File: src/rtl/req_prio_pkg.sv
// Shared constants and helpers for the request priority encoder.
// Latency: n/a (package only).
// Backpressure: n/a (package only).
package req_prio_pkg;

    localparam int DEFAULT_N = 8;

    // Width needed to encode n distinct values, never less than 1 bit.
    function automatic int clog2_safe(input int n);
        if (n <= 2) begin
            return 1;
        end
        return $clog2(n);
    endfunction

    // Number of set bits in a vector of up to 64 lines. Callers zero-extend
    // narrower vectors and cast the result down to their own count width.
    function automatic logic [6:0] popcount(input logic [63:0] v);
        logic [6:0] cnt;
        cnt = '0;
        for (int i = 0; i < 64; i++) begin
            cnt = cnt + 7'(v[i]);
        end
        return cnt;
    endfunction

endpackage

File: src/rtl/req_prio_encoder_prio_pick.sv
// Find-first-set over an N-bit mask, searching upward from start and wrapping.
// Latency: purely combinational.
// Backpressure: none; evaluated every cycle.
//
// Ports:
//   mask  - candidate lines
//   start - first index examined (must be < N)
//   any   - at least one mask bit set
//   idx   - first set index at or after start, wrapping; 0 when any=0
module prio_pick #(
    parameter int N = 8,
    parameter int W = 3
) (
    input  logic [N-1:0] mask,
    input  logic [W-1:0] start,
    output logic         any,
    output logic [W-1:0] idx
);

    always_comb begin
        any = 1'b0;
        idx = '0;
        for (int i = 0; i < N; i++) begin
            int j;
            // start + i is below 2N, so one conditional subtract wraps it.
            j = int'(start) + i;
            if (j >= N) begin
                j = j - N;
            end
            if (!any && mask[j]) begin
                any = 1'b1;
                idx = W'(j);
            end
        end
    end

endmodule

File: src/rtl/req_prio_encoder.sv
// Sticky request capture serialised onto a binary index, one per handshake.
// Latency: req_i at edge t -> pending after t -> valid_o/code_o after t+1.
// Backpressure: valid_o/code_o hold while !ready_i; requests keep accumulating.
//
// Ports:
//   clk, rst    - rising-edge clock, synchronous active-high reset
//   en          - capture/issue enable; when low, req_i ignored, no new loads
//   req_i       - N request lines (pulses or levels), merged into pending
//   ready_i     - consumer accepts code_o this cycle
//   valid_o     - code_o holds a served index
//   code_o      - index of the served request
//   pending_o   - requests waiting and not yet presented
//   pend_cnt_o  - number of bits set in pending_o
//   multi_o     - more than one request pending
// Build option: define ROUND_ROBIN_EN to rotate the search start past the
// last served index; otherwise index 0 always has highest priority.
module req_prio_encoder
    import req_prio_pkg::*;
#(
    parameter int N = DEFAULT_N,
    localparam int W = clog2_safe(N),
    localparam int CW = clog2_safe(N + 1)
) (
    input  logic          clk,
    input  logic          rst,
    input  logic          en,
    input  logic [N-1:0]  req_i,
    input  logic          ready_i,
    output logic          valid_o,
    output logic [W-1:0]  code_o,
    output logic [N-1:0]  pending_o,
    output logic [CW-1:0] pend_cnt_o,
    output logic          multi_o
);

    logic [N-1:0] pend_q, pend_d;
    logic         valid_q, valid_d;
    logic [W-1:0] code_q, code_d;

    logic         load;
    logic         pick_any;
    logic [W-1:0] pick_idx;
    logic [W-1:0] pick_start;
    logic [N-1:0] sel_oh;

    // Output slot is free when empty or being consumed this cycle.
    assign load   = !valid_q || ready_i;
    assign sel_oh = N'(1) << pick_idx;

`ifdef ROUND_ROBIN_EN
    logic [W-1:0] last_q, last_d;

    // Reset value N-1 makes the very first search begin at index 0.
    assign pick_start = (last_q == W'(N - 1)) ? '0 : last_q + W'(1);
`else
    assign pick_start = '0;
`endif

    prio_pick #(
        .N (N),
        .W (W)
    ) u_pick (
        .mask  (pend_q),
        .start (pick_start),
        .any   (pick_any),
        .idx   (pick_idx)
    );

    always_comb begin
        pend_d  = pend_q;
        valid_d = valid_q;
        code_d  = code_q;
`ifdef ROUND_ROBIN_EN
        last_d  = last_q;
`endif
        if (en) begin
            if (load) begin
                if (pick_any) begin
                    valid_d = 1'b1;
                    code_d  = pick_idx;
                    // Served bit is cleared before merging req_i, so a
                    // same-edge re-request of it is kept as a new request.
                    pend_d  = (pend_q & ~sel_oh) | req_i;
`ifdef ROUND_ROBIN_EN
                    last_d  = pick_idx;
`endif
                end else begin
                    valid_d = 1'b0;
                    code_d  = '0;
                    pend_d  = pend_q | req_i;
                end
            end else begin
                pend_d = pend_q | req_i;
            end
        end else if (valid_q && ready_i) begin
            // Disabled: a presented code may still drain, nothing new loads.
            valid_d = 1'b0;
            code_d  = '0;
        end
    end

    always_ff @(posedge clk) begin
        if (rst) begin
            pend_q  <= '0;
            valid_q <= 1'b0;
            code_q  <= '0;
`ifdef ROUND_ROBIN_EN
            last_q  <= W'(N - 1);
`endif
        end else begin
            pend_q  <= pend_d;
            valid_q <= valid_d;
            code_q  <= code_d;
`ifdef ROUND_ROBIN_EN
            last_q  <= last_d;
`endif
        end
    end

    assign valid_o    = valid_q;
    assign code_o     = code_q;
    assign pending_o  = pend_q;
    assign pend_cnt_o = CW'(popcount(64'(pend_q)));
    // Clearing the lowest set bit leaves something only if two or more were set.
    assign multi_o    = |(pend_q & (pend_q - N'(1)));

endmodule
File: config.mk
export PLATFORM = asap7
export DESIGN_NAME = req_prio_encoder
export DESIGN_NICKNAME = d
export VERILOG_FILES = /design/src/rtl/req_prio_pkg.sv /design/src/rtl/req_prio_encoder_prio_pick.sv /design/src/rtl/req_prio_encoder.sv
export SDC_FILE = /design/constraint.sdc
export NUM_CORES = 1
export LEC_CHECK = 0
export CORE_MARGIN = 0.75
export CORE_UTILIZATION = 45
export CORNER = TC
export CTS_CLUSTER_DIAMETER = 50
export DETAILED_ROUTE_END_ITERATION = 16
export DONT_BUFFER_PORTS = 1
export PLACE_DENSITY = 0.7
export SLEW_MARGIN = 20
export SYNTH_ARGS = -nofsm -noshare
export SYNTH_HDL_FRONTEND = slang
export SYNTH_SLANG_ARGS = --single-unit
File: constraint.sdc
# times in ps, capacitances in fF
create_clock -name clk -period 1235 [get_ports clk]
set_input_delay 61.75 -clock clk [delete_from_list [all_inputs] [get_ports clk]]
set_output_delay 61.75 -clock clk [all_outputs]
set_load 2 [all_outputs]
**After elaboration in Yosys (flattened, before gate mapping)**

Index checks and enable logic that the tools add are counted.

- Input bits: 12
- Output and inout bits: 17
- Register bits after elaboration: 12

- Equal/unequal tests: 1
- Reduce and logical (&&, ||, !) cells: 20
- Bitwise logic cells: 5
- Shift-type cells: 1
- Muxes and demuxes: 25
- Add/subtract/negate cells: 8

Operators with widths:

| kind | count |
|---|---|
| two-way mux 3 bit | 8 |
| adder 4 x 1 -> 4 bit | 4 |
| AND 8 bit | 2 |
| two-way mux 8 bit | 2 |
| OR 8 bit | 2 |
| two-way mux 1 bit | 13 |
| logical AND 1 bit | 8 |
| zero test 1 bit | 8 |
| NOT 8 bit | 1 |
| OR reduction 8 bit | 1 |
| << shifter 1 x 3 -> 8 bit (first input constant) | 1 |
| subtractor 8 x 1 -> 8 bit (second input constant) | 1 |
| adder 3 x 1 -> 4 bit | 1 |
| two-way mux 2 bit | 2 |
| adder 2 x 1 -> 3 bit | 1 |
| adder 1 x 1 -> 2 bit | 1 |
| inequality test 2 x 1 -> 1 bit (second input constant) | 1 |
| AND reduction 2 bit | 1 |
| nonzero test 2 bit | 1 |
| logical OR 1 bit | 1 |

**Depth between registers and ports, before layout**

Gate-level depths: netlist of run 1.

- Word-level depth: 28
- Gate-level depth with buffers: 10

**Cells and area by module**

From an unflattened synthesis of run 1, not the netlist that was laid out.

- Cell total of the unflattened synthesis: 208
- Area total of the unflattened synthesis: 23.299 µm²

By module, submodules not included:

| module | times used | cells each | area each (µm²) | seq. area each (µm²) |
|---|---|---|---|---|
| prio_pick | 1 | 115 | 11.649 | 0.000 |
| req_prio_encoder | 1 | 93 | 11.649 | 3.499 |

**Least setup slack after synthesis of run 1**

OpenSTA, ideal clock, no wires.

- Kind: reg2out
- Start: reg pend_q[0] (netlist: pending_o[0])
- End: out pend_cnt_o[2]
- Setup slack: 726.5 ps
- Cell stages (with the launch flop): 11
- Arrival time: 446.7 ps
- Cell sequence: DFFHQNx1 INVx1 FAx1 FAx1 FAx1 INVx1 FAx1 OR3x1 INVx1 AND3x1 AOI21x1

- Longest elaborated chain between the ends: 7

Ends and longest elaborated chain:

| item | line | text |
|---|---|---|
| start: declaration | req_prio_encoder.sv:36 | `logic [N-1:0] pend_q, pend_d;` |
| start signal: assignment | req_prio_encoder.sv:111 | `pend_q <= pend_d;` |
| adder 1 x 1 -> 2 bit | req_prio_pkg.sv:22 | `cnt = cnt + 7'(v[i]);` |
| adder 2 x 1 -> 3 bit | req_prio_pkg.sv:22 |  |
| adder 3 x 1 -> 4 bit | req_prio_pkg.sv:22 |  |
| adder 4 x 1 -> 4 bit (4 in series) | req_prio_pkg.sv:22 |  |
| end: declaration | req_prio_encoder.sv:32 | `output logic [CW-1:0] pend_cnt_o,` |

Every way passes these cells.

**Worst setup path in the final report of run 1**

Ends and elaborated chain as after synthesis.

==> results.md, run 1 <==
* Initial DRC count at 8
* Worst vdd ir at ~0.80 mV
* RSZ-0062 raised after global routing: no
* WL M4 at 24 µm
* Post-CTS setup buffers at 0
* Port Buffer Count at 0
* GRT Util Overall at 0.0673
* Static Leakage at between 9 and 10 nW
* Routed len/inst at roughly 1.6 µm
* Combinational share of power at 0.345
* Worst slew pin tran at between 70 and 80 ps
* Reg power frac at 0.414
* Die X at ~6.6 µm
* Maximum fanout along the worst path at 7
* Clock Tree Root: BUFx2
* Post_cts resized at 0
* Max incr delay on CP at 82 ps
* P per Cell Area at approximately 2600 nW/µm²
* Arrival time at the worst endpoint at 530 ps
* CP top delay family: adder cells
* Yosys cell types at 26
* Row count at 18
* Register area share after synthesis at 0.299
* Wirelength, routed at 215 µm
* CP Capture Type: output pin
* Critical path class: register to output pin
* ANT cells at 0
* Post-route ant nets at 0
* DR vias at between 800 and 900
* Clock-pin slew on the worst setup and hold paths at between 20 and 25 ps
* Clock Sinks at 12
* Syn_area_per_cell at 0.118 µm²
* Number of global-route vias before repair at ~820
* Yosys reg bits at 12
* Core area at around 25 µm²
* Asr flop ratio synth at 0
* WL M2 at between 70 and 80 µm
* Design Power at roughly 33 µW
* Final routed DRC violation total at 0
* Max-cap violations at 0
* Final nets at 117
* Top FF cell, synth: DFFHQNx1
* Pin count of the biggest net entering global routing at 13
* Slew headroom at 0.757
* Min Tclk post-route at between 500 and 600 ps
* Sw Pwr at 11.4 µW
* I/O Pins at 29
* Fmax achieved at 1.69 GHz
* Crit path top cell by count: FAx1
* Final slew viol count at 0
* Clk_skew at 2.67 ps
* Crit path cell chain: INVx1 > FAx1 > FAx1 > FAx1 > INVx1 > FAx1 > OR3x1 > INVx1 > AND3x1 > AOI21x1
* Chip Height at roughly 6.6 µm
* Skew-Pair Late Insertion Delay at roughly 42 ps
* CTS tree: done
* Setup violations, final at 0
* Post-Syn Nets at ~120
* Cell Area, Synth at about 12 µm²
* Top Metal Used: M5
* TritonCTS Buffers at 3
* Final Hold Viols at 0
* GPL Wtd Cong at 0.480
* Switch share at 0.340
* CP max-delay cell: FAx1
* Gr ovfl total at 0
* Clock network fraction of total power at 0.241
* Hold_buf cts at 0
* DP HPWL at approximately 170 µm
* Via density at 6.21
* Final worst path period share at 0.479
* Starting Density at 0.475
* First-pass GRT wire length at roughly 360 µm
* Share of cells above drive strength 1 at 0.260
* Worst Hold Class: input port to register
* Setup_tns at 0 ps
* H-tree levels at 1
* WP data required at ~1200 ps
* Crit path buffers/inverters at 3
* Maximum buffer depth of the clock tree at 2
* Post-Synthesis Cells at between 90 and 100
* Status: complete, no violations
* M3 wire len at between 100 and 150 µm
* Worst setup SP type: register
* Internal power at about 22 µW
* First-pass iteration count of the detailed router at 2
* Die area at ~44 µm²
* Area grow syn2layout at 9.21%
* Synth Warn # at 1
## power by group through the flow
stage,sequential [mW],clock [mW],combinational (mW)
CTS,0.0138,0.00815,0.0116
finish,0.0138,0.00804,0.0115
floorplan,0.0140,0,0.0116
detailed placement,0.0143,0,0.0116
global route,0.0139,0.00850,0.0122
global placement,0.0143,0,0.0114
## worst reg2reg max path, stage delays in order, from the launching register on
cell and delay (ps):
DFFHQNx1 85, AND4x2 51, AND3x2 36, INVx2 10, OR3x1 30, AOI221x1 15
## final timing paths
path	from	end	slack [ps]	cells past startpoint
worst min-delay path	rst	pending_o[1]	9	1
worst max-delay path	pending_o[0]	pend_cnt_o[2]	643	10
worst min register to register	code_o[2]	code_o[2]	66	2
worst max register to register	pending_o[2]	code_o[0]	995	5
## through the flow
stage | area (µm²) | util | instances | hold WS, ps | worst slack (ps)
after global placement | 12.5 | 0.505 | 132 | 58.5 | 707
after detailed placement | 12.5 | 0.505 | 132 | 58.6 | 697
after CTS | 12.8 | 0.519 | 136 | 9.23 | 647
after global routing | 12.8 | 0.519 | 136 | 6.93 | 613
after floorplan | 11.7 | - | 99 | 58.9 | 727
final | 12.8 | 0.519 | 136 | 8.82 | 643
## cell usage in the layout, fill, tap and decap left out, drive strengths merged
cell type and n:
OA222 1, MAJ 1, AND4 3, NOR2 7, OR3 2, AO21 10, XOR2 1, AND3 4
OA22 1, AOI21 6, OR2 1, OA21 6, AOI22 3, AOI221 1, OA211 3, INV 21
FA 4, AND2 4, BUF 4, NAND2 5, DFFHQN 12
## kinds of logic (layout without fill, tap and decap cells)
kind of cell    Yosys count  in the layout  share of synthesized area
xor+xnor                  1              1                     0.0137
compound gates           31             31                      0.299
simple gates             26             26                      0.201
buf+inv                  24             25                      0.106
fa+ha+maj                 5              5                     0.0821
flops                    12             12                      0.299
## state kept, by name (all words and copies together), names as in the netlist
name,count
code_o,3
pending_o,8
valid_o,1
## cell usage after synthesis, types with 2 or more instances
library cell | number | share of area
AND2x2 | 4 | 0.030
AND3x1 | 3 | 0.022
AND4x2 | 2 | 0.020
AO21x1 | 10 | 0.075
AOI21x1 | 6 | 0.060
AOI22x1 | 3 | 0.037
DFFHQNx1 | 12 | 0.30
FAx1 | 4 | 0.070
INVx1 | 20 | 0.075
NAND2x1 | 5 | 0.037
NOR2x1 | 7 | 0.052
OA211x2 | 3 | 0.030
OA21x2 | 6 | 0.052
OR3x1 | 2 | 0.015
## final cells by class
class | instances | area, µm²
fillers | 140 | 11.9
inverters | 21 | 0.933
clock buffers | 4 | 0.335
flip-flops and latches | 12 | 3.50
multi-input cells | 63 | 6.98
well taps | 36 | 1.05
## layer usage
layer  global-route usage  vias to the layer above
M1                      -                      322
M2                  0.127                      432
M3                  0.137                       65
M4                 0.0316                       25
M5                 0.0348                        0
M6                      0                        0
M7                      0                        -
Note: power is estimated with default switching activity, not from simulation.
==> run 2, diff against run 1 <==
--- a/config.mk
+++ b/config.mk
@@ -5,6 +5,7 @@
 export SDC_FILE = /design/constraint.sdc
 export NUM_CORES = 1
 export LEC_CHECK = 0
+export ABC_AREA = 1
 export CORE_MARGIN = 0.75
 export CORE_UTILIZATION = 45
 export CORNER = TC
==> constraint.sdc (replaced) <==
# times in ps, capacitances in fF
create_clock -name clk -period 580 [get_ports clk]
set_input_delay 29 -clock clk [delete_from_list [all_inputs] [get_ports clk]]
set_output_delay 29 -clock clk [all_outputs]
set_load 2 [all_outputs]
==> run 2 against run 1 <==
  * Clock skew down 0.55 ps
  * Cell area up 15%
  * Sequential share of layout area down 3.5 points
  * Critical endpoint unchanged
  * Count of clock-buffer cells in the layout down 1
  * Utilization up 1.2 points
  * Critical path depth unchanged
==> results.md, run 2 <==
* Status: complete, no violations
* Setup violations, final at 0 (unchanged)
* Area leader, netlist: DFFHQNx1
* Clock Tree Root: BUFx2
* Setup_tns at 0 ps (unchanged)
* Yosys reg bits at 12 (unchanged)
* Area grow syn2layout at 11.4%
* Post-Syn Nets at 124 (+7.8%)
* Cell Area, Synth at 13.2 µm² (+13%)
* Top FF cell, synth: DFFHQNx1
* Post-Synthesis Cells at 108 (+9.1%)
* Maximum buffer depth of the clock tree at 2 (unchanged)
* Area after DPL at 13.8 µm² (+10%)
* Min Tclk post-route at about 520 ps
* Final routed DRC violation total at 0 (unchanged)
* RSZ-0062 raised after global routing: no
* GPL Wtd Cong at 0.483 (+0.60%)
* Slew headroom at 0.700 (-0.0570)
* Yosys cell types at 24 (-7.7%)
* Number of global-route vias before repair at 923 (+13%)
* Commonest non-fill, non-tap cells in the layout: INVx1 (20), BUFx2 (13), NAND2x1 (12), DFFHQNx1 (12), AOI21x1 (8)
* Chip Height at 6.92 µm (+4.8%)
* Filler instances at 144 (+2.9%)
* Synth Warn # at 1 (unchanged)
* Syn_area_per_cell at 0.122 µm² (+3.3%)
* Die area at 47.8 µm² (+9.7%)
* Starting Density at 0.477 (+0.00165)
* I/O Pins at 29 (unchanged)
* Asr flop ratio synth at 0 (unchanged)
* Fmax achieved at 1.91 GHz
* ANT cells at 0 (unchanged)
* Arrival time at the worst endpoint at 495 ps (-35 ps)
* Worst hold margin at 3.75 ps (-5.06 ps)
* Max-cap violations at 0 (unchanged)
* First-pass GRT wire length at 393 µm (+10%)
* P per Cell Area at 5210 nW/µm² (+100%)
* Register area share after synthesis at 0.265 (-0.0336)
* Worst Hold Class: input port to register
* Die X at 6.92 µm (+4.8%)
* Worst vdd ir at 2.06 mV (+160%)
* Commonest non-fill, non-tap cell in the layout: INVx1
* Count leader, synth: INVx1
* CTS tree: done
* Post-route ant nets at 0 (unchanged)
* Static Leakage at 11.0 nW (+19%)
* Design area at 14.7 µm² (+15%)
* Worst setup SP type: register
* CP Capture Type: output pin
* Post-CTS setup buffers at 0 (unchanged)
* Post_cts resized at 0 (unchanged)
* Initial DRC count at 14 (+6)
* First-pass iteration count of the detailed router at 4 (+2)
* Final nets at 135 (+15%)
* DR vias at 854 (+1.2%)
* Final worst path period share at 0.903
* Core area at 27.7 µm² (+12%)
* Pin count of the biggest net entering global routing at 12 (-1)
* H-tree levels at 1 (unchanged)
* Clk_skew at 2.11 ps (-0.555 ps)
* GRT Util Overall at 0.0644 (-0.00292)
* Maximum fanout along the worst path at 4 (-3)
* Wirelength, routed at 232 µm (+7.9%)
* Worst slew pin tran at 95.9 ps (+18.3 ps)
* Top cells by area, synth: DFFHQNx1 (26%), NAND2x1 (7.9%), AOI21x1 (7.1%)
* Hold_buf cts at 10 (+10)
* Synth top area share at 0.265 (-0.0336)
* TritonCTS Buffers at 3 (unchanged)
* Via density at 5.51 (-11%)
* Routed len/inst at 1.50 µm (-5.3%)
* Commonest cells in the netlist: INVx1 (20), DFFHQNx1 (12), NAND2x1 (12), AOI21x1 (8), OA21x2 (7)
* Flip-flop count of the largest register after layout at 8 (unchanged)
* WP data required at 551 ps (-622 ps)
* Skew-Pair Late Insertion Delay at 41 ps (about the same)
* Final Hold Viols at 0 (unchanged)
* Clock Sinks at 12 (unchanged)
* Clock-pin slew on the worst setup and hold paths at 23 ps (-2 ps)
* Share of cells above drive strength 1 at 0.333 (+0.0733)
* Critical path class: register to output pin
* Port Buffer Count at 0 (unchanged)
* DP HPWL at 183 µm (+7.8%)
* Row count at 19 (+1)
* Gr ovfl total at 0 (unchanged)
* Final slew viol count at 0 (unchanged)
## run 2: metrics by stage
| stage | util | cells | worst slack (ps) | power (mW) |
|---|---|---|---|---|
| after CTS | 0.531 | 155 | 51.7 | 0.0770 |
| after detailed placement | 0.497 | 142 | 101 | 0.0627 |
| final | 0.531 | 155 | 56.4 | 0.0767 |
| after floorplan | - | 108 | 133 | 0.0621 |
| after global routing | 0.531 | 155 | 24.6 | 0.0793 |
| after global placement | 0.497 | 142 | 110 | 0.0623 |
## run 2: final timing paths
| path | cells past startpoint | slack [ps] | from | endpoint |
|---|---|---|---|---|
| worst min register to register | 3 | 79 | code_o[0] | code_o[0] |
| worst max-delay path | 10 | 56 | pending_o[3] | pend_cnt_o[2] |
| worst min-delay path | 2 | 4 | ready_i | valid_o |
| worst max register to register | 5 | 343 | pending_o[2] | pending_o[6] |
## run 2: logic make-up after synthesis
| group | Yosys count | synth area share |
|---|---|---|
| compound gates | 28 | 0.238 |
| simple gates | 34 | 0.278 |
| flops | 12 | 0.265 |
| buf+inv | 27 | 0.121 |
| xor+xnor | 2 | 0.0243 |
| fa+ha+maj | 5 | 0.0728 |
## run 2: worst max-delay path, stage by stage, from the launching register on
cell	delay (ps)
DFFHQNx1	70
INVx1	36
FAx1	69
FAx1	81
FAx1	33
INVx1	19
FAx1	46
INVx1	19
AND2x2	23
AND3x1	36
AOI21x1	20
## run 2: area by class of cell
class / instances / area, µm² / area share
Inverter: 23 / 1.05 / 0.0714
Tap cell: 38 / 1.11 / 0.0753
Clock buffer: 3 / 0.219 / 0.0149
Sequential cell: 12 / 3.50 / 0.238
Timing Repair Buffer: 10 / 0.729 / 0.0496
Multi-Input combinational cell: 69 / 8.11 / 0.551
## run 2: routing by layer
layer / track usage / wire length (µm) / vias up
M4: 0.0242 / 21 / 21
M5: 0.0268 / 15 / 0
M3: 0.141 / 112 / 48
M6: 0 / 0 / 0
M7: 0 / 0 / -
M2: 0.121 / 82 / 439
M1: - / - / 346
## run 2: power by group
| group | switching, mW | internal, mW | leakage [nW] | total (mW) |
|---|---|---|---|---|
| Sequential | 0.00289 | 0.0270 | 2.71 | 0.0299 |
| Clock | 0.00802 | 0.00536 | 0.205 | 0.0134 |
| Combinational | 0.0195 | 0.0139 | 8.07 | 0.0334 |
| Total | 0.0304 | 0.0463 | 11.0 | 0.0767 |
==> run 3, diff against run 2 <==
--- a/config.mk
+++ b/config.mk
@@ -6,12 +6,14 @@
 export NUM_CORES = 1
 export LEC_CHECK = 0
 export ABC_AREA = 1
+export CORE_ASPECT_RATIO = 1.5
 export CORE_MARGIN = 0.75
 export CORE_UTILIZATION = 45
 export CORNER = TC
 export CTS_CLUSTER_DIAMETER = 50
 export DETAILED_ROUTE_END_ITERATION = 16
 export DONT_BUFFER_PORTS = 1
+export MAX_ROUTING_LAYER = M5
 export PLACE_DENSITY = 0.7
 export SLEW_MARGIN = 20
 export SYNTH_ARGS = -nofsm -noshare
==> constraint.sdc (replaced) <==
# times in ps, capacitances in fF
create_clock -name clk -period 638 [get_ports clk]
set_input_delay 31.9 -clock clk [delete_from_list [all_inputs] [get_ports clk]]
set_output_delay 31.9 -clock clk [all_outputs]
set_load 2 [all_outputs]
==> run 3 against run 2 <==
  * Register-to-register slack gained 55 ps
  * First-iteration DRC count shrank 100%
  * Wire length increased by 2.2%
  * Die area increased by 0.71%
  * Critical path depth did not move
  * Via count increased by 4.1%
  * Cell count up 7.1%
  * Clock power increased by 16%
  * Setup slack improved by 54 ps
  * Total power down 4.7%
  * Largest power group unchanged
==> results.md, run 3 (synthesis gave the netlist of run 2 again) <==
* P per Cell Area at 4830 nW/µm² (-7.3%)
* Final nets at 135 (unchanged)
* Commonest non-fill, non-tap cells in the layout: INVx1 (20), BUFx2 (13), NAND2x1 (12), DFFHQNx1 (12), AOI21x1 (8)
* Final worst path period share at 0.826
* GRT Util Overall at 0.0866 (+0.0222)
* DR vias at 889 (+4.1%)
* Starting Density at 0.466 (-0.0108)
* Slew headroom at 0.704 (+0.00371)
* Status: complete, no violations
* Commonest non-fill, non-tap cell in the layout: INVx1
* Skew-Pair Late Insertion Delay at 42 ps (about the same)
* Hold Path Stages at 2 (unchanged)
* Die X at 5.92 µm (-14%)
* TritonCTS Buffers at 3 (unchanged)
* Chip Height at 8.14 µm (+18%)
* ANT cells at 0 (unchanged)
* Share of cells above drive strength 1 at 0.339 (+0.00565)
* Worst Hold Class: input port to register
* I/O Pins at 29 (unchanged)
* Worst r2r path cells at 6 (+1)
* Row count at 24 (+5)
* R2r startpoint: pending_o[2]
* Via density at 5.36 (-2.8%)
* Pin count of the biggest net entering global routing at 12 (unchanged)
* Core area at 28.3 µm² (+2.3%)
* CP Capture Type: output pin
* Worst setup SP type: register
* H-tree levels at 1 (unchanged)
* Clock Sinks at 12 (unchanged)
* Clock Tree Root: BUFx2
* Arrival time at the worst endpoint at 495 ps (about the same)
* Internal power at 44.8 µW (-3.1%)
* Worst slew pin tran at 94.7 ps (-1.19 ps)
* M3 wire len at 129 µm (+15%)
* Fmax achieved at approximately 1.9 GHz
* WL M4 at 21 µm (unchanged)
* Flip-flop count of the largest register after layout at 8 (unchanged)
* Maximum fanout along the worst path at 4 (unchanged)
* Area after DPL at 14.1 µm² (+2.1%)
* Wirelength, routed at 237 µm (+2.2%)
* Worst vdd ir at 1.58 mV (-23%)
* Combinational share of power at 0.416 (-0.019)
* Hold path endpoint: valid_o
* Post-CTS setup buffers at 0 (unchanged)
* CTS tree: done
* Post-route ant nets at 0 (unchanged)
* Final routed DRC violation total at 0 (unchanged)
* GPL Wtd Cong at 0.471 (-2.4%)
* Final slew viol count at 0 (unchanged)
* Clock-pin slew on the worst setup and hold paths at 24 ps (+2 ps)
* DP HPWL at 196 µm (+7.2%)
* Clk_skew at 2.71 ps (+0.596 ps)
* Max-cap violations at 0 (unchanged)
* Worst hold margin at 4.42 ps (+0.663 ps)
* First-pass iteration count of the detailed router at 1 (-3)
* Area grow syn2layout at 14.5%
* Critical path class: register to output pin
* Initial DRC count at 0 (-14)
* Setup violations, final at 0 (unchanged)
* Static Leakage at 11.1 nW (+1.3%)
* RSZ-0062 raised after global routing: no
* Worst R2R End: pending_o[5]
* First-pass GRT wire length at 396 µm (+0.76%)
* Clock network fraction of total power at 0.212 (+0.038)
* WL M2 at 70 µm (-15%)
* Number of global-route vias before repair at 917 (-0.65%)
* Reg power frac at 0.372 (-0.018)
* Min Tclk post-route at approximately 530 ps
* Gr ovfl total at 0 (unchanged)
* Final Hold Viols at 0 (unchanged)
* Maximum buffer depth of the clock tree at 2 (unchanged)
* Design area at 15.1 µm² (+2.8%)
* Routed len/inst at 1.43 µm (-4.6%)
* WP data required at 606 ps (+55 ps)
* Design Power at 73.1 µW (-4.7%)
* Hold_sp: ready_i
* Die area at 48.2 µm² (+0.71%)
* Setup_tns at 0 ps (unchanged)
* Port Buffer Count at 0 (unchanged)
* Switch share at 0.386 (-0.0102)
* Sw Pwr at 28.2 µW (-7.2%)
* Reg-to-reg slack, setup at 398 ps (+55 ps)
## run 3: cell count changes in the layout (fill, tap and decap cells not counted), sizes merged
cell / delta
BUF: +1
## run 3: stage by stage
stage / utilization / std cells / setup WS, ps
2_1_floorplan: - / 108 / 188
3_3_place_gp: 0.496 / 152 / 167
3_5_place_dp: 0.496 / 152 / 157
4_1_cts: 0.533 / 166 / 105
5_1_grt: 0.533 / 166 / 78.1
6_report: 0.533 / 166 / 111
## run 3: power groups by stage
stage | Clock [mW] | Sequential [mW] | Combinational [mW]
finish | 0.0155 | 0.0272 | 0.0304
global route | 0.0167 | 0.0274 | 0.0321
CTS | 0.0158 | 0.0272 | 0.0306
detailed placement | 0 | 0.0281 | 0.0289
global placement | 0 | 0.0281 | 0.0285
floorplan | 0 | 0.0273 | 0.0291
## run 3: worst max-delay path by stage
stage,to,from,cells after the start
6_report,pend_cnt_o[2],pending_o[0],10
5_1_grt,pend_cnt_o[2],pending_o[1],10
4_1_cts,pend_cnt_o[2],pending_o[0],10
3_5_place_dp,pend_cnt_o[2],pending_o[1],10
3_3_place_gp,pend_cnt_o[2],pending_o[1],10
2_1_floorplan,pend_cnt_o[2],pending_o[0],10
## run 3: per-layer routing
| metal | GRT usage | vias to the layer above | part of all wire |
|---|---|---|---|
| M7 | - | - | 0 |
| M6 | - | 0 | 0 |
| M5 | 0.0365 | 0 | 0.068 |
| M4 | 0.0207 | 20 | 0.089 |
| M3 | 0.148 | 58 | 0.54 |
| M2 | 0.115 | 463 | 0.30 |
| M1 | - | 348 | - |
## run 3: repair_timing
| item | in CTS | in global routing |
|---|---|---|
| endpoints found under the hold margin | 7 | 0 |
| hold buffers | 10 | 0 |
| resized for setup | 0 | 0 |
## run 3: cell type report
cell class / count / area [µm²]
timing repair buffer: 10 / 0.729
clock buffer: 4 / 0.335
fill: 171 / 13.2
tap: 48 / 1.40
sequential: 12 / 3.50
multi-input combinational: 69 / 8.11
inverter: 23 / 1.05
## run 3: worst max-delay path, cell delays in order (launching register included)
cell      delay, ps
DFFHQNx1         67
INVx1            38
FAx1             70
FAx1             81
FAx1             32
INVx1            19
FAx1             46
INVx1            19
AND2x2           24
AND3x1           36
AOI21x1          20
